==> src/rtl/countdown_pkg.sv <==
// Shared types for the countdown timer: FSM state encoding and width.
// Build option COUNTDOWN_AUTORELOAD_EN is consumed by countdown_timer.
package countdown_pkg;

  localparam int STATE_W = 2;

  typedef enum logic [STATE_W-1:0] {
    IDLE  = 2'd0,
    RUN   = 2'd1,
    PAUSE = 2'd2,
    ALARM = 2'd3
  } state_t;

endpackage

==> src/rtl/press_edge.sv <==
// Rising-edge detector for a debounced, clk-synchronous button level.
// Shared by every button consumer in the clock.
module press_edge (
  input  logic clk,
  input  logic rst_n,
  input  logic i_level,
  output logic o_edge
);

  logic r_prev;

  always_ff @(posedge clk or negedge rst_n) begin
    if (!rst_n) r_prev <= 1'b0;
    else        r_prev <= i_level;
  end

  assign o_edge = i_level & ~r_prev;

endmodule

==> src/rtl/countdown_timer.sv <==
// Run/pause/alarm countdown timer with bounded alarm duration.
// Define COUNTDOWN_AUTORELOAD_EN to reload and keep running on expiry.
module countdown_timer
  import countdown_pkg::*;
#(
  parameter int WIDTH      = 17,
  parameter int ALARM_SECS = 10
) (
  input  logic             clk,
  input  logic             rst_n,
  input  logic [WIDTH-1:0] init,
  input  logic             init_en,
  input  logic             onehz,
  input  logic             toggle_press,
  output logic [WIDTH-1:0] remain,
  output logic             running,
  output logic             alarm,
  output logic             done,
  output logic [1:0]       state
);

  localparam int CW =
    (ALARM_SECS > 0) ? $clog2(ALARM_SECS + 1) : 1;
  localparam logic [CW-1:0] CNT_LD  = CW'(ALARM_SECS);
  localparam logic [CW-1:0] CNT_ONE = CW'(1);
  localparam logic [WIDTH-1:0] REM_ONE = WIDTH'(1);

  state_t           r_state, w_state_nxt;
  logic [WIDTH-1:0] r_remain, w_remain_nxt;
  logic [WIDTH-1:0] r_reload, w_reload_nxt;
  logic [CW-1:0]    r_cnt, w_cnt_nxt;
  logic             r_alarm, w_alarm_nxt;
  logic             r_done, w_done_nxt;
  logic             r_running;
  logic             w_edge;

  press_edge u_edge (
    .clk     (clk),
    .rst_n   (rst_n),
    .i_level (toggle_press),
    .o_edge  (w_edge)
  );

  always_ff @(posedge clk or negedge rst_n) begin
    if (!rst_n) begin
      r_state   <= IDLE;
      r_remain  <= '0;
      r_reload  <= '0;
      r_cnt     <= '0;
      r_alarm   <= 1'b0;
      r_done    <= 1'b0;
      r_running <= 1'b0;
    end else begin
      r_state   <= w_state_nxt;
      r_remain  <= w_remain_nxt;
      r_reload  <= w_reload_nxt;
      r_cnt     <= w_cnt_nxt;
      r_alarm   <= w_alarm_nxt;
      r_done    <= w_done_nxt;
      r_running <= (w_state_nxt == RUN);
    end
  end

  always_comb begin
    w_state_nxt  = r_state;
    w_remain_nxt = r_remain;
    w_reload_nxt = r_reload;
    w_cnt_nxt    = r_cnt;
    w_alarm_nxt  = r_alarm;
    w_done_nxt   = 1'b0;
    if (init_en) begin
      w_remain_nxt = init;
      w_reload_nxt = init;
      w_state_nxt  = IDLE;
      w_alarm_nxt  = 1'b0;
      w_cnt_nxt    = '0;
    end else if (w_edge) begin
      case (r_state)
        IDLE:  if (r_remain != '0) w_state_nxt = RUN;
        RUN: begin
          w_state_nxt = PAUSE;
`ifdef COUNTDOWN_AUTORELOAD_EN
          w_alarm_nxt = 1'b0;
          w_cnt_nxt   = '0;
`endif
        end
        PAUSE: w_state_nxt = RUN;
        ALARM: begin
          w_state_nxt = IDLE;
          w_alarm_nxt = 1'b0;
        end
        default: w_state_nxt = IDLE;
      endcase
    end else if (onehz) begin
`ifdef COUNTDOWN_AUTORELOAD_EN
      // background alarm timer; an expiry below restarts it
      if (r_cnt == CNT_ONE) begin
        w_cnt_nxt   = '0;
        w_alarm_nxt = 1'b0;
      end else if (r_cnt != '0) begin
        w_cnt_nxt = r_cnt - CNT_ONE;
      end
`endif
      case (r_state)
        RUN: begin
          if (r_remain > REM_ONE) begin
            w_remain_nxt = r_remain - REM_ONE;
          end else if (r_remain == REM_ONE) begin
            w_done_nxt  = 1'b1;
            w_alarm_nxt = 1'b1;
            w_cnt_nxt   = CNT_LD;
`ifdef COUNTDOWN_AUTORELOAD_EN
            w_remain_nxt = r_reload;
`else
            w_remain_nxt = '0;
            w_state_nxt  = ALARM;
`endif
          end
        end
        ALARM: begin
          if (r_cnt == CNT_ONE) begin
            w_cnt_nxt   = '0;
            w_state_nxt = IDLE;
            w_alarm_nxt = 1'b0;
          end else if (r_cnt != '0) begin
            w_cnt_nxt = r_cnt - CNT_ONE;
          end
        end
        default: ;
      endcase
    end
  end

  assign remain  = r_remain;
  assign running = r_running;
  assign alarm   = r_alarm;
  assign done    = r_done;
  assign state   = r_state;

endmodule
==> config.mk <==
export PLATFORM = ihp-sg13g2
export DESIGN_NAME = countdown_timer
export DESIGN_NICKNAME = d
export VERILOG_FILES = /design/src/rtl/countdown_pkg.sv /design/src/rtl/press_edge.sv /design/src/rtl/countdown_timer.sv
export SDC_FILE = /design/constraint.sdc
export NUM_CORES = 1
export LEC_CHECK = 0
export BUFFER_PORTS_ARGS = -buffer_cell sg13g2_buf_1
export CAP_MARGIN = 25
export CORE_MARGIN = 17
export CORE_UTILIZATION = 30
export CTS_CLUSTER_SIZE = 4
export DETAILED_ROUTE_END_ITERATION = 10
export PLACE_DENSITY_LB_ADDON = 0.08
export RECOVER_POWER = 100
export SYNTH_ARGS = -nofsm -noshare
export SYNTH_HDL_FRONTEND = slang
export SYNTH_HIERARCHICAL = 1
export SYNTH_SLANG_ARGS = --single-unit
==> constraint.sdc <==
create_clock -name clk -period 2.95 [get_ports clk]
set_input_delay 0.59 -clock clk [delete_from_list [all_inputs] [get_ports clk]]
set_output_delay 0.59 -clock clk [all_outputs]
set_load 0.05 [all_outputs]
==> impl_metrics.csv, run 1 <==
group,metric,value,unit
worst_setup_path,setup.worst_path.start_class,"input pin",
placement,dp.cells,265,
placement,dpl-instance-area,3460,µm²
floorplan,initial_core_util,31.3,%
floorplan,die_h,136,µm
timing,rsz0062_at_grt,"no",
yosys,proportion_of_synthesized_chip_area_in_sequential_cells,42.2,%
worst_setup_path,worst-endpoint-required,3.03,ns
grt,maximum_number_of_pins_on_one_net_before_global_route_repair,9,
placement,io_buffers,43,
worst_setup_path,worstPathArrival,1.95,ns
clock_network,clock_tree.htree_level_count,2,
clock_network,ctsHoldBuffers,0,
clock_network,insertion_delay,0.20,ns
timing,maxClockFrequency,536,MHz
grt,global_route.usage.total,5.45,%
timing,hold_viol,0,
cells_and_area,finalInstanceArea,3520,µm²
pwr,power.ir.vdd_worst,1.38,mV
worst_setup_path,critical_path.endpoint_type,"flip-flop",
clock_network,cts.repair_timing.setup_buffer_count,0,
clock_network,clock_transition_at_the_registers_of_the_reported_paths,0.05,ns
route,vias_per_cell,6.23,
pwr,switching_fraction,23.0,%
pwr,sequentialPowerShare,66.2,%
timing,final_period_minus_worst_setup_slack,1.87,ns
grt,grt_antenna_before_repair,0,
yosys,number_of_synthesized_register_bits,27,
timing,final.setup_skew,0.00595,ns
cells_and_area,final_util,35.2,%
timing,pins_over_their_fanout_limit,0,
clock_network,cts_max_path_buffers,2,
floorplan,tap-cell-count,0,
yosys,synthesis.instances,216,
cells_and_area,fin_nets,294,
route,drt_wl_total,7090,µm
route,route.detailed.wl_per_inst,26.2,µm
cells_and_area,drive_gt1_share,2.95,%
grt,global_route_wire_length_before_repair,11300,µm
pwr,switchingPower,0.185,mW
worst_setup_path,cp_max_fo,7,
timing,setup_tns,0,ns
cells_and_area,layout.cells.non_filler,271,
cells_and_area,mostFrequentLayoutCell,"buf_1",
timing,period_share,63.3,%
floorplan,top_level_ports,44,
yosys,postSynthNetCount,238,
route,detailed_routing_iteration_count_for_the_pre_antenna_repair_pass,4,
yosys,synthesis.area_per_instance,14.5,µm²
status,status,"complete, no violations",
clock_network,root_buffer_cell,"buf_4",
route,drtAntennaViolNets,0,
cells_and_area,flow.area_growth_from_synthesis,12.4,%
timing,setup-violations-final,0,
placement,place_hpwl,5650,µm
worst_setup_path,crit_type,"input pin to flip-flop",
floorplan,dieArea,18600,µm²
timing,worst_slew_margin_rel,86.1,%
timing,finalMaxSlewViolations,0,
clock_network,tritoncts,"built",
timing,tightestPinTransition,0.348,ns
pwr,power.static_leakage,406,nW
yosys,yosysWarningCount,4,
pwr,power.density,228,nW/µm²
route,detailedRoute.firstIterationViolations,94,
cells_and_area,antenna_cells,0,
placement,place.gp.congestion,0.514,
floorplan,fp.dieW,136,µm
grt,globalRoute.totalOverflow,0,
clock_network,cts-buffers-inserted,5,
cells_and_area,most-common-layout-cells,"61 x buf_1, 27 x dfrbpq_1, 22 x nand2_1",
pwr,intPower,0.619,mW
clock_network,num_clock_sinks,27,
grt,via_count_of_the_first_global_routing_pass,1816,
yosys,count_of_cell_types_in_the_netlist,33,
route,drc,0,
pwr,p_comb_share,15.9,%
floorplan,design.core.area,10000,µm²
cells_and_area,fillerInstances,707,
pwr,clockPowerShare,17.9,%
yosys,syn-cell-area,3130,µm²
route,routed-via-count,1687,
floorplan,row_count,26,
hold_path,min_path_type,"flip-flop to flip-flop",
run,cap_violations,0,
clock_network,post_cts_resized,0,
## metrics by stage
| stage | hold slack, ns | total power, mW | worst slack (ns) |
|---|---|---|---|
| 2_1_floorplan | 0.289 | 0.627 | 1.35 |
| 3_5_place_dp | 0.289 | 0.669 | 1.01 |
| 4_1_cts | 0.305 | 0.816 | 1.23 |
| 3_3_place_gp | 0.297 | 0.670 | 1.09 |
| 5_1_grt | 0.326 | 0.841 | 0.930 |
| 6_report | 0.299 | 0.804 | 1.08 |
## final timing paths
kind                               start    endpoint  slack (ns)  cells past startpoint
max reg2reg                u_edge/r_prev   remain[7]        1.39                      7
min reg2reg                        alarm       alarm        0.30                      2
min in group asynchronous          rst_n  remain[16]        0.64                      1
max                         toggle_press   remain[7]        1.08                      8
min                                alarm       alarm        0.30                      2
max in group asynchronous          rst_n    state[1]        1.81                      3
## state kept, by name (all words and copies together) (netlist names)
register	flops
state	2
alarm	1
r_cnt	4
running	1
remain	17
done	1
u_edge/r_prev	1
## worst max-delay path, stage by stage
cell and delay, ns:
buf_1 0.05, nor2b_1 0.11, nand3b_1 0.24, nor2_1 0.30
o21ai_1 0.25, buf_1 0.20, o21ai_1 0.12, nand3_1 0.08
## synth_stat cells, drive strengths merged
library cell  number  area, µm²
or4                1       14.5
nand3             20        181
xnor2              1       14.5
mux2               5       90.7
nand2b             8       78.0
nor2              12       90.7
a21o               3       38.1
buf               12        116
nand3b             3       38.1
a221oi             2       29.0
inv               12       65.3
nor3              13        125
a22oi              7       75.9
or3                3       38.1
and3               2       25.4
nor2b             10       94.3
a21oi             14        127
and2               2       18.1
and4               1       16.3
nor4               7       98.0
o21ai             21        191
nand4              7       76.2
nand2             22        160
dfrbpq            27       1320
or2                1       9.07
## power groups by stage
stage / combinational [mW] / clock, mW / sequential, mW
after floorplan: 0.0517 / 0 / 0.575
after global placement: 0.131 / 0 / 0.539
after detailed placement: 0.130 / 0 / 0.539
after CTS: 0.130 / 0.154 / 0.532
after global routing: 0.140 / 0.166 / 0.535
final: 0.128 / 0.144 / 0.532
## logic make-up (layout without fill, tap and decap cells)
group,after synthesis,after routing,synth area share [%]
and+or+nand+nor,112,112,33.9
muxes,5,5,2.90
AOI/OAI and AO/OA,47,47,14.7
buffers and inverters,24,79,5.79
DFF,27,27,42.2
xor gates and xnor gates,1,1,0.463
## cell type report
cell class / instances / area [µm²] / area share, %
Timing Repair Buffer: 61 / 443 / 12.6
Multi-Input combinational cell: 165 / 1610 / 45.8
Clock inverter: 1 / 5.44 / 0.154
Sequential cell: 27 / 1320 / 37.5
Clock buffer: 5 / 72.6 / 2.06
Inverter: 12 / 65.3 / 1.85
## routing by layer
| layer | track usage (%) | wire length, µm | vias to the layer above |
|---|---|---|---|
| Metal1 | - | - | 906 |
| Metal2 | 13.0 | 3730 | 761 |
| Metal3 | 9.15 | 3270 | 20 |
| Metal4 | 0.0509 | 96 | 0 |
| Metal5 | 0 | 0 | - |
Power figures use the tool's default switching activity.
==> run 2: changes to the inputs <==
- clock period: 2.95 -> 1.82 ns (I/O delays scaled with it)
==> run 2 against run 1 <==
Critical path type is now flip-flop to flip-flop. Flip-flop and latch count did not move. Utilization fell by 0.15 points. Cell count did not move. Highest routed layer unchanged. Die area did not move. Total power rose by 62%. Register-to-register slack got worse by 1.1 ns.
==> impl_metrics.csv, run 2 (synthesized netlist as in run 1, its figures left out) <==
group,metric,value,unit
status,status,"complete, no violations",
placement,place_hpwl,5620,µm
route,drt_wl_total,7060,µm
worst_setup_path,timing.critical_path.buf_inv,1,
worst_setup_path,critical_path.endpoint_type,"flip-flop",
pwr,sequentialPowerShare,66.1,%
clock_network,num_clock_sinks,27,
run,cap_violations,0,
timing,maxClockFrequency,654,MHz
route,drc,0,
placement,place.gp.congestion,0.517,
grt,globalRoute.totalOverflow,0,
worst_setup_path,timing.critical_path.depth,6,
clock_network,clock_tree.htree_level_count,2,
pwr,switchingPower,0.301,mW
timing,tightestPinTransition,0.456,ns
placement,io_buffers,43,
worst_setup_path,crit_type,"flip-flop to flip-flop",
floorplan,top_level_ports,44,
grt,via_count_of_the_first_global_routing_pass,1855,
route,detailedRoute.firstIterationViolations,68,
timing,finalMaxSlewViolations,0,
pwr,power.ir.vdd_worst,2.83,mV
timing,final.setup_skew,0.00731,ns
cells_and_area,fin_nets,294,
route,routed-via-count,1675,
worst_setup_path,crit_slowest_cell,"and3_1",
pwr,clockPowerShare,18.0,%
floorplan,initial_core_util,31.3,%
timing,setup_tns,0,ns
floorplan,row_count,26,
worst_setup_path,worstPathArrival,1.61,ns
grt,grt_antenna_before_repair,0,
floorplan,fp.dieW,136,µm
worst_setup_path,critical_path.top_delay_family,"simple AND/OR/NAND/NOR gates",
pwr,p_comb_share,15.9,%
pwr,power.static_leakage,408,nW
cells_and_area,drive_gt1_share,2.95,%
timing,worst_slew_margin_rel,81.8,%
timing,pins_over_their_fanout_limit,0,
cells_and_area,largest_reg_flops,17,
worst_setup_path,r2r_cells,6,
timing,rsz0062_at_grt,"no",
worst_setup_path,r2r_end,"r_cnt[0]",
placement,dp_worst_setup_slack,0.203,ns
clock_network,cts-buffers-inserted,5,
clock_network,tritoncts,"built",
cells_and_area,flow.area_growth_from_synthesis,12.0,%
grt,global_route.usage.total,5.56,%
hold_path,min_path_type,"input pin to flip-flop",
cells_and_area,mostFrequentLayoutCell,"buf_1",
floorplan,dieArea,18600,µm²
timing,finalWorstSetupSlack,0.291,ns
route,vias_per_cell,6.18,
clock_network,cts_max_path_buffers,2,
timing,period_share,84.0,%
floorplan,design.core.area,10000,µm²
worst_setup_path,critical_path.startpoint,"remain[8]",
route,route.detailed.wl_per_inst,26.1,µm
floorplan,tap-cell-count,0,
worst_setup_path,rr_startpoint,"remain[8]",
worst_setup_path,setup.worst_path.start_class,"flip-flop",
clock_network,root_buffer_cell,"buf_4",
cells_and_area,most-common-layout-cells,"61 x buf_1, 27 x dfrbpq_1, 22 x nand2_1",
pwr,power.density,372,nW/µm²
route,drtAntennaViolNets,0,
worst_setup_path,timing.critical_path.cells,"nor4_1, and3_1, buf_1, nand4_1, nand2b_1, mux2_1",
worst_setup_path,cp_max_fo,8,
clock_network,cts.repair_timing.setup_buffer_count,0,
worst_setup_path,worst-endpoint-required,1.90,ns
pwr,switching_fraction,23.1,%
worst_setup_path,reg2reg_setup_slack,0.29,ns
timing,setup-violations-final,0,
worst_setup_path,crit_path_end,"r_cnt[0]",
grt,maximum_number_of_pins_on_one_net_before_global_route_repair,9,
grt,global_route_wire_length_before_repair,11600,µm
cells_and_area,fillerInstances,701,
floorplan,die_h,136,µm
clock_network,insertion_delay,0.20,ns
timing,hold_viol,0,
clock_network,post_cts_resized,0,
clock_network,clock_transition_at_the_registers_of_the_reported_paths,0.06,ns
worst_setup_path,worst_path_largest_cell_delay,0.25,ns
cells_and_area,antenna_cells,0,
pwr,intPower,1.00,mW
route,detailed_routing_iteration_count_for_the_pre_antenna_repair_pass,4,
clock_network,ctsHoldBuffers,0,
timing,final_period_minus_worst_setup_slack,1.53,ns
-- run 2: cell type report --
cell class,count,area [µm²],area share (%)
multi-input combinational,165,1600,45.6
clock inverter,1,5.44,0.155
timing repair buffer,61,443,12.6
inverter,12,65.3,1.86
sequential,27,1320,37.7
clock buffer,5,72.6,2.07
-- run 2: worst min path at each step --
stage | start | to | cells after the start
after floorplan | r_cnt[2] | r_cnt[2] | 2
after global placement | remain[16] | remain[16] | 2
after detailed placement | alarm | alarm | 2
after CTS | toggle_press | u_edge/r_prev | 1
after global routing | toggle_press | u_edge/r_prev | 1
final | toggle_press | u_edge/r_prev | 1
-- run 2: power by group through the flow --
| stage | Sequential (mW) | Clock (mW) | Combinational, mW |
|---|---|---|---|
| after floorplan | 0.932 | 0 | 0.0837 |
| after global placement | 0.875 | 0 | 0.212 |
| after detailed placement | 0.874 | 0 | 0.210 |
| after CTS | 0.863 | 0.243 | 0.212 |
| after global routing | 0.867 | 0.267 | 0.228 |
| final | 0.862 | 0.235 | 0.207 |
-- run 2: worst reg2reg max path, stage delays in order, from the launching register on --
cell and delay [ns]:
dfrbpq_1 0.22, nor4_1 0.24, and3_1 0.25, buf_1 0.20, nand4_1 0.23, nand2b_1 0.11, mux2_1 0.17
-- run 2: per-layer routing --
layer / GRT usage (%) / vias to the layer above / routed length, µm
Metal3: 9.44 / 19 / 3190
Metal4: 0.382 / 0 / 181
Metal1: - / 902 / -
Metal2: 12.8 / 754 / 3690
Metal5: 0 / - / 0
-- run 2: per-stage QoR --
step           instance area [µm²]  instances  hold slack [ns]  utilization [%]  power [mW]
3_5_place_dp                  3460        265            0.291             34.6        1.08
2_1_floorplan                 3130        216            0.289                -        1.02
6_report                      3510        271            0.264             35.1        1.30
4_1_cts                       3540        271            0.255             35.4        1.32
5_1_grt                       3510        271            0.245             35.1        1.36
3_3_place_gp                  3460        265            0.314             34.6        1.09
==> run 3: changes to the inputs <==
- ABC_AREA: default -> 1
- clock period: 1.82 -> 1.4 ns (I/O delays scaled with it)
==> run 3 against run 2 <==
Sequential share of layout area shrank 1.7 points. Synthesized cell count rose by 10%. Final area increased by 4.7%. Maximum frequency increased by 22%. Worst setup slack lost 0.14 ns.
==> impl_metrics.csv, run 3 <==
group,metric,value,unit
clock_network,clock_transition_at_the_registers_of_the_reported_paths,0.05,ns
clock_network,num_clock_sinks,27,
worst_setup_path,r2r_end,"remain[6]",
status,status,"complete, no violations",
pwr,power.density,595,nW/µm²
placement,place.gp.congestion,0.485,
route,route.detailed.wl_per_inst,22.9,µm
grt,global_route.usage.total,5.36,%
worst_setup_path,crit_type,"flip-flop to flip-flop",
grt,globalRoute.totalOverflow,0,
placement,io_buffers,43,
yosys,yosysMostFrequentCell,"nand2_1",
clock_network,insertion_delay,0.20,ns
route,wirelength_metal2,3590,µm
cells_and_area,finalInstanceArea,3670,µm²
floorplan,initial_core_util,31.7,%
timing,maxClockFrequency,800,MHz
hold_path,min_path_type,"input pin to flip-flop",
clock_network,ctsHoldBuffers,0,
cells_and_area,flow.area_growth_from_synthesis,15.5,%
timing,rsz0062_at_grt,"no",
yosys,count_of_cell_types_in_the_netlist,26,
cells_and_area,fin_nets,331,
cells_and_area,final_util,36.6,%
timing,tightestPinTransition,0.260,ns
worst_setup_path,critical_path.startpoint,"remain[5]",
yosys,synthesis.area_per_instance,13.4,µm²
route,wl_metal3,3350,µm
clock_network,tritoncts,"built",
timing,worst_slew_margin_rel,89.6,%
route,detailedRoute.firstIterationViolations,125,
cells_and_area,antenna_cells,0,
worst_setup_path,critical_path.endpoint_type,"flip-flop",
placement,place_hpwl,5770,µm
yosys,syn-cell-area,3180,µm²
clock_network,cts_max_path_buffers,2,
grt,maximum_number_of_pins_on_one_net_before_global_route_repair,9,
yosys,synth_top_cells_by_count,"55 x nand2_1, 30 x nor2_1, 27 x dfrbpq_1, 20 x o21ai_1, 18 x inv_1",
yosys,yosysWarningCount,4,
cells_and_area,multi_input_logic_area,1630,µm²
cells_and_area,fillerInstances,705,
pwr,power.ir.vdd_worst,4.20,mV
yosys,yosys.area.top_type_share,41.6,%
timing,finalMaxSlewViolations,0,
timing,period_share,89.2,%
route,vias_per_cell,5.59,
yosys,number_of_synthesized_register_bits,27,
worst_setup_path,rr_startpoint,"remain[5]",
cells_and_area,layout.cells.non_filler,308,
floorplan,dieArea,18800,µm²
floorplan,row_count,26,
placement,dp.cells,300,
run,cap_violations,0,
worst_setup_path,setup.worst_path.start_class,"flip-flop",
timing,fin_worst_hold_slack,0.185,ns
worst_setup_path,worstPathArrival,1.32,ns
yosys,synthFlopType,"dfrbpq_1",
floorplan,design.core.area,10000,µm²
grt,via_count_of_the_first_global_routing_pass,1837,
timing,final_period_minus_worst_setup_slack,1.25,ns
yosys,proportion_of_synthesized_chip_area_in_sequential_cells,41.6,%
placement,dpl-instance-area,3590,µm²
timing,hold_viol,0,
worst_setup_path,worst-endpoint-required,1.47,ns
cells_and_area,drive_gt1_share,8.77,%
grt,global_route_wire_length_before_repair,11600,µm
worst_setup_path,reg2reg_setup_slack,0.15,ns
route,drt_wl_total,7050,µm
route,wl_metal4,95,µm
route,routed-via-count,1721,
worst_setup_path,crit_path_end,"remain[6]",
grt,grt_antenna_before_repair,0,
yosys,synth_top_cell_by_area,"dfrbpq_1",
floorplan,top_level_ports,44,
floorplan,die_h,137,µm
timing,setup-violations-final,0,
yosys,synthesis.instances,238,
cells_and_area,seq_area,1320,µm²
worst_setup_path,r2r_cells,10,
cells_and_area,most-common-layout-cells,"68 x buf_1, 55 x nand2_1, 31 x nor2_1",
worst_setup_path,cp_max_fo,8,
yosys,postSynthNetCount,260,
placement,dp_worst_setup_slack,0.122,ns
timing,final.setup_skew,0.00635,ns
pwr,power.static_leakage,402,nW
cells_and_area,mostFrequentLayoutCell,"buf_1",
route,detailed_routing_iteration_count_for_the_pre_antenna_repair_pass,4,
yosys,leading_cell_types_by_total_area_after_synthesis,"dfrbpq_1 42%, nand2_1 13%, nor2_1 6.8%",
floorplan,tap-cell-count,0,
route,drtAntennaViolNets,0,
clock_network,cts-buffers-inserted,5,
floorplan,fp.dieW,137,µm
clock_network,clock_tree.htree_level_count,2,
timing,finalWorstSetupSlack,0.151,ns
timing,setup_tns,0,ns
pwr,totalPowerFinal,2.19,mW
clock_network,root_buffer_cell,"buf_4",
timing,pins_over_their_fanout_limit,0,
cells_and_area,largest_reg_flops,17,
route,drc,0,
## run 3: metal layers
layer,GRT usage (%),up-vias,share of wire (%)
Metal1,-,951,-
Metal5,0,-,0.23
Metal2,12.8,736,51
Metal3,9.03,29,47
Metal4,0,5,1.3
## run 3: worst min-delay path by stage
stage                       startpoint             to  slack [ns]  depth (start not counted)
final                     toggle_press  u_edge/r_prev        0.19                          1
after global routing      toggle_press  u_edge/r_prev        0.17                          1
after CTS                 toggle_press  u_edge/r_prev        0.18                          1
after detailed placement         alarm          alarm        0.28                          2
after global placement           alarm          alarm        0.28                          2
after floorplan               r_cnt[3]       r_cnt[3]        0.29                          2
## run 3: critical path, cell delays in order (launching register included)
cell and delay [ns]:
dfrbpq_1 0.24, nor2_2 0.10, nand2_1 0.10, nor2_1 0.07
nand3_1 0.13, nand3_1 0.08, nand2_2 0.07, inv_4 0.06
buf_1 0.15, nand2_1 0.08, o21ai_1 0.04
## run 3: kinds of logic after synthesis
| family | after synthesis | synth area share (%) |
|---|---|---|
| xor+xnor | 7 | 3.19 |
| flops | 27 | 41.6 |
| buf+inv | 28 | 7.02 |
| simple gates | 127 | 32.9 |
| compound gates | 49 | 15.3 |
## run 3: cell type report
type,count,area share (%)
multi-input combinational,183,44.4
sequential,27,36.0
clock inverter,1,0.148
timing repair buffer,70,13.9
clock buffer,5,1.98
inverter,22,3.56
## run 3: report_power, final
group / internal (mW) / switching [mW]
Combinational: 0.184 / 0.431
Clock: 0.135 / 0.167
Sequential: 1.19 / 0.0849
## run 3: what timing repair did
| item | in CTS | in global routing |
|---|---|---|
| resized for setup | 0 | 1 |
| setup buffers | 0 | 2 |
| endpoints found under the setup margin | 0 | 8 |
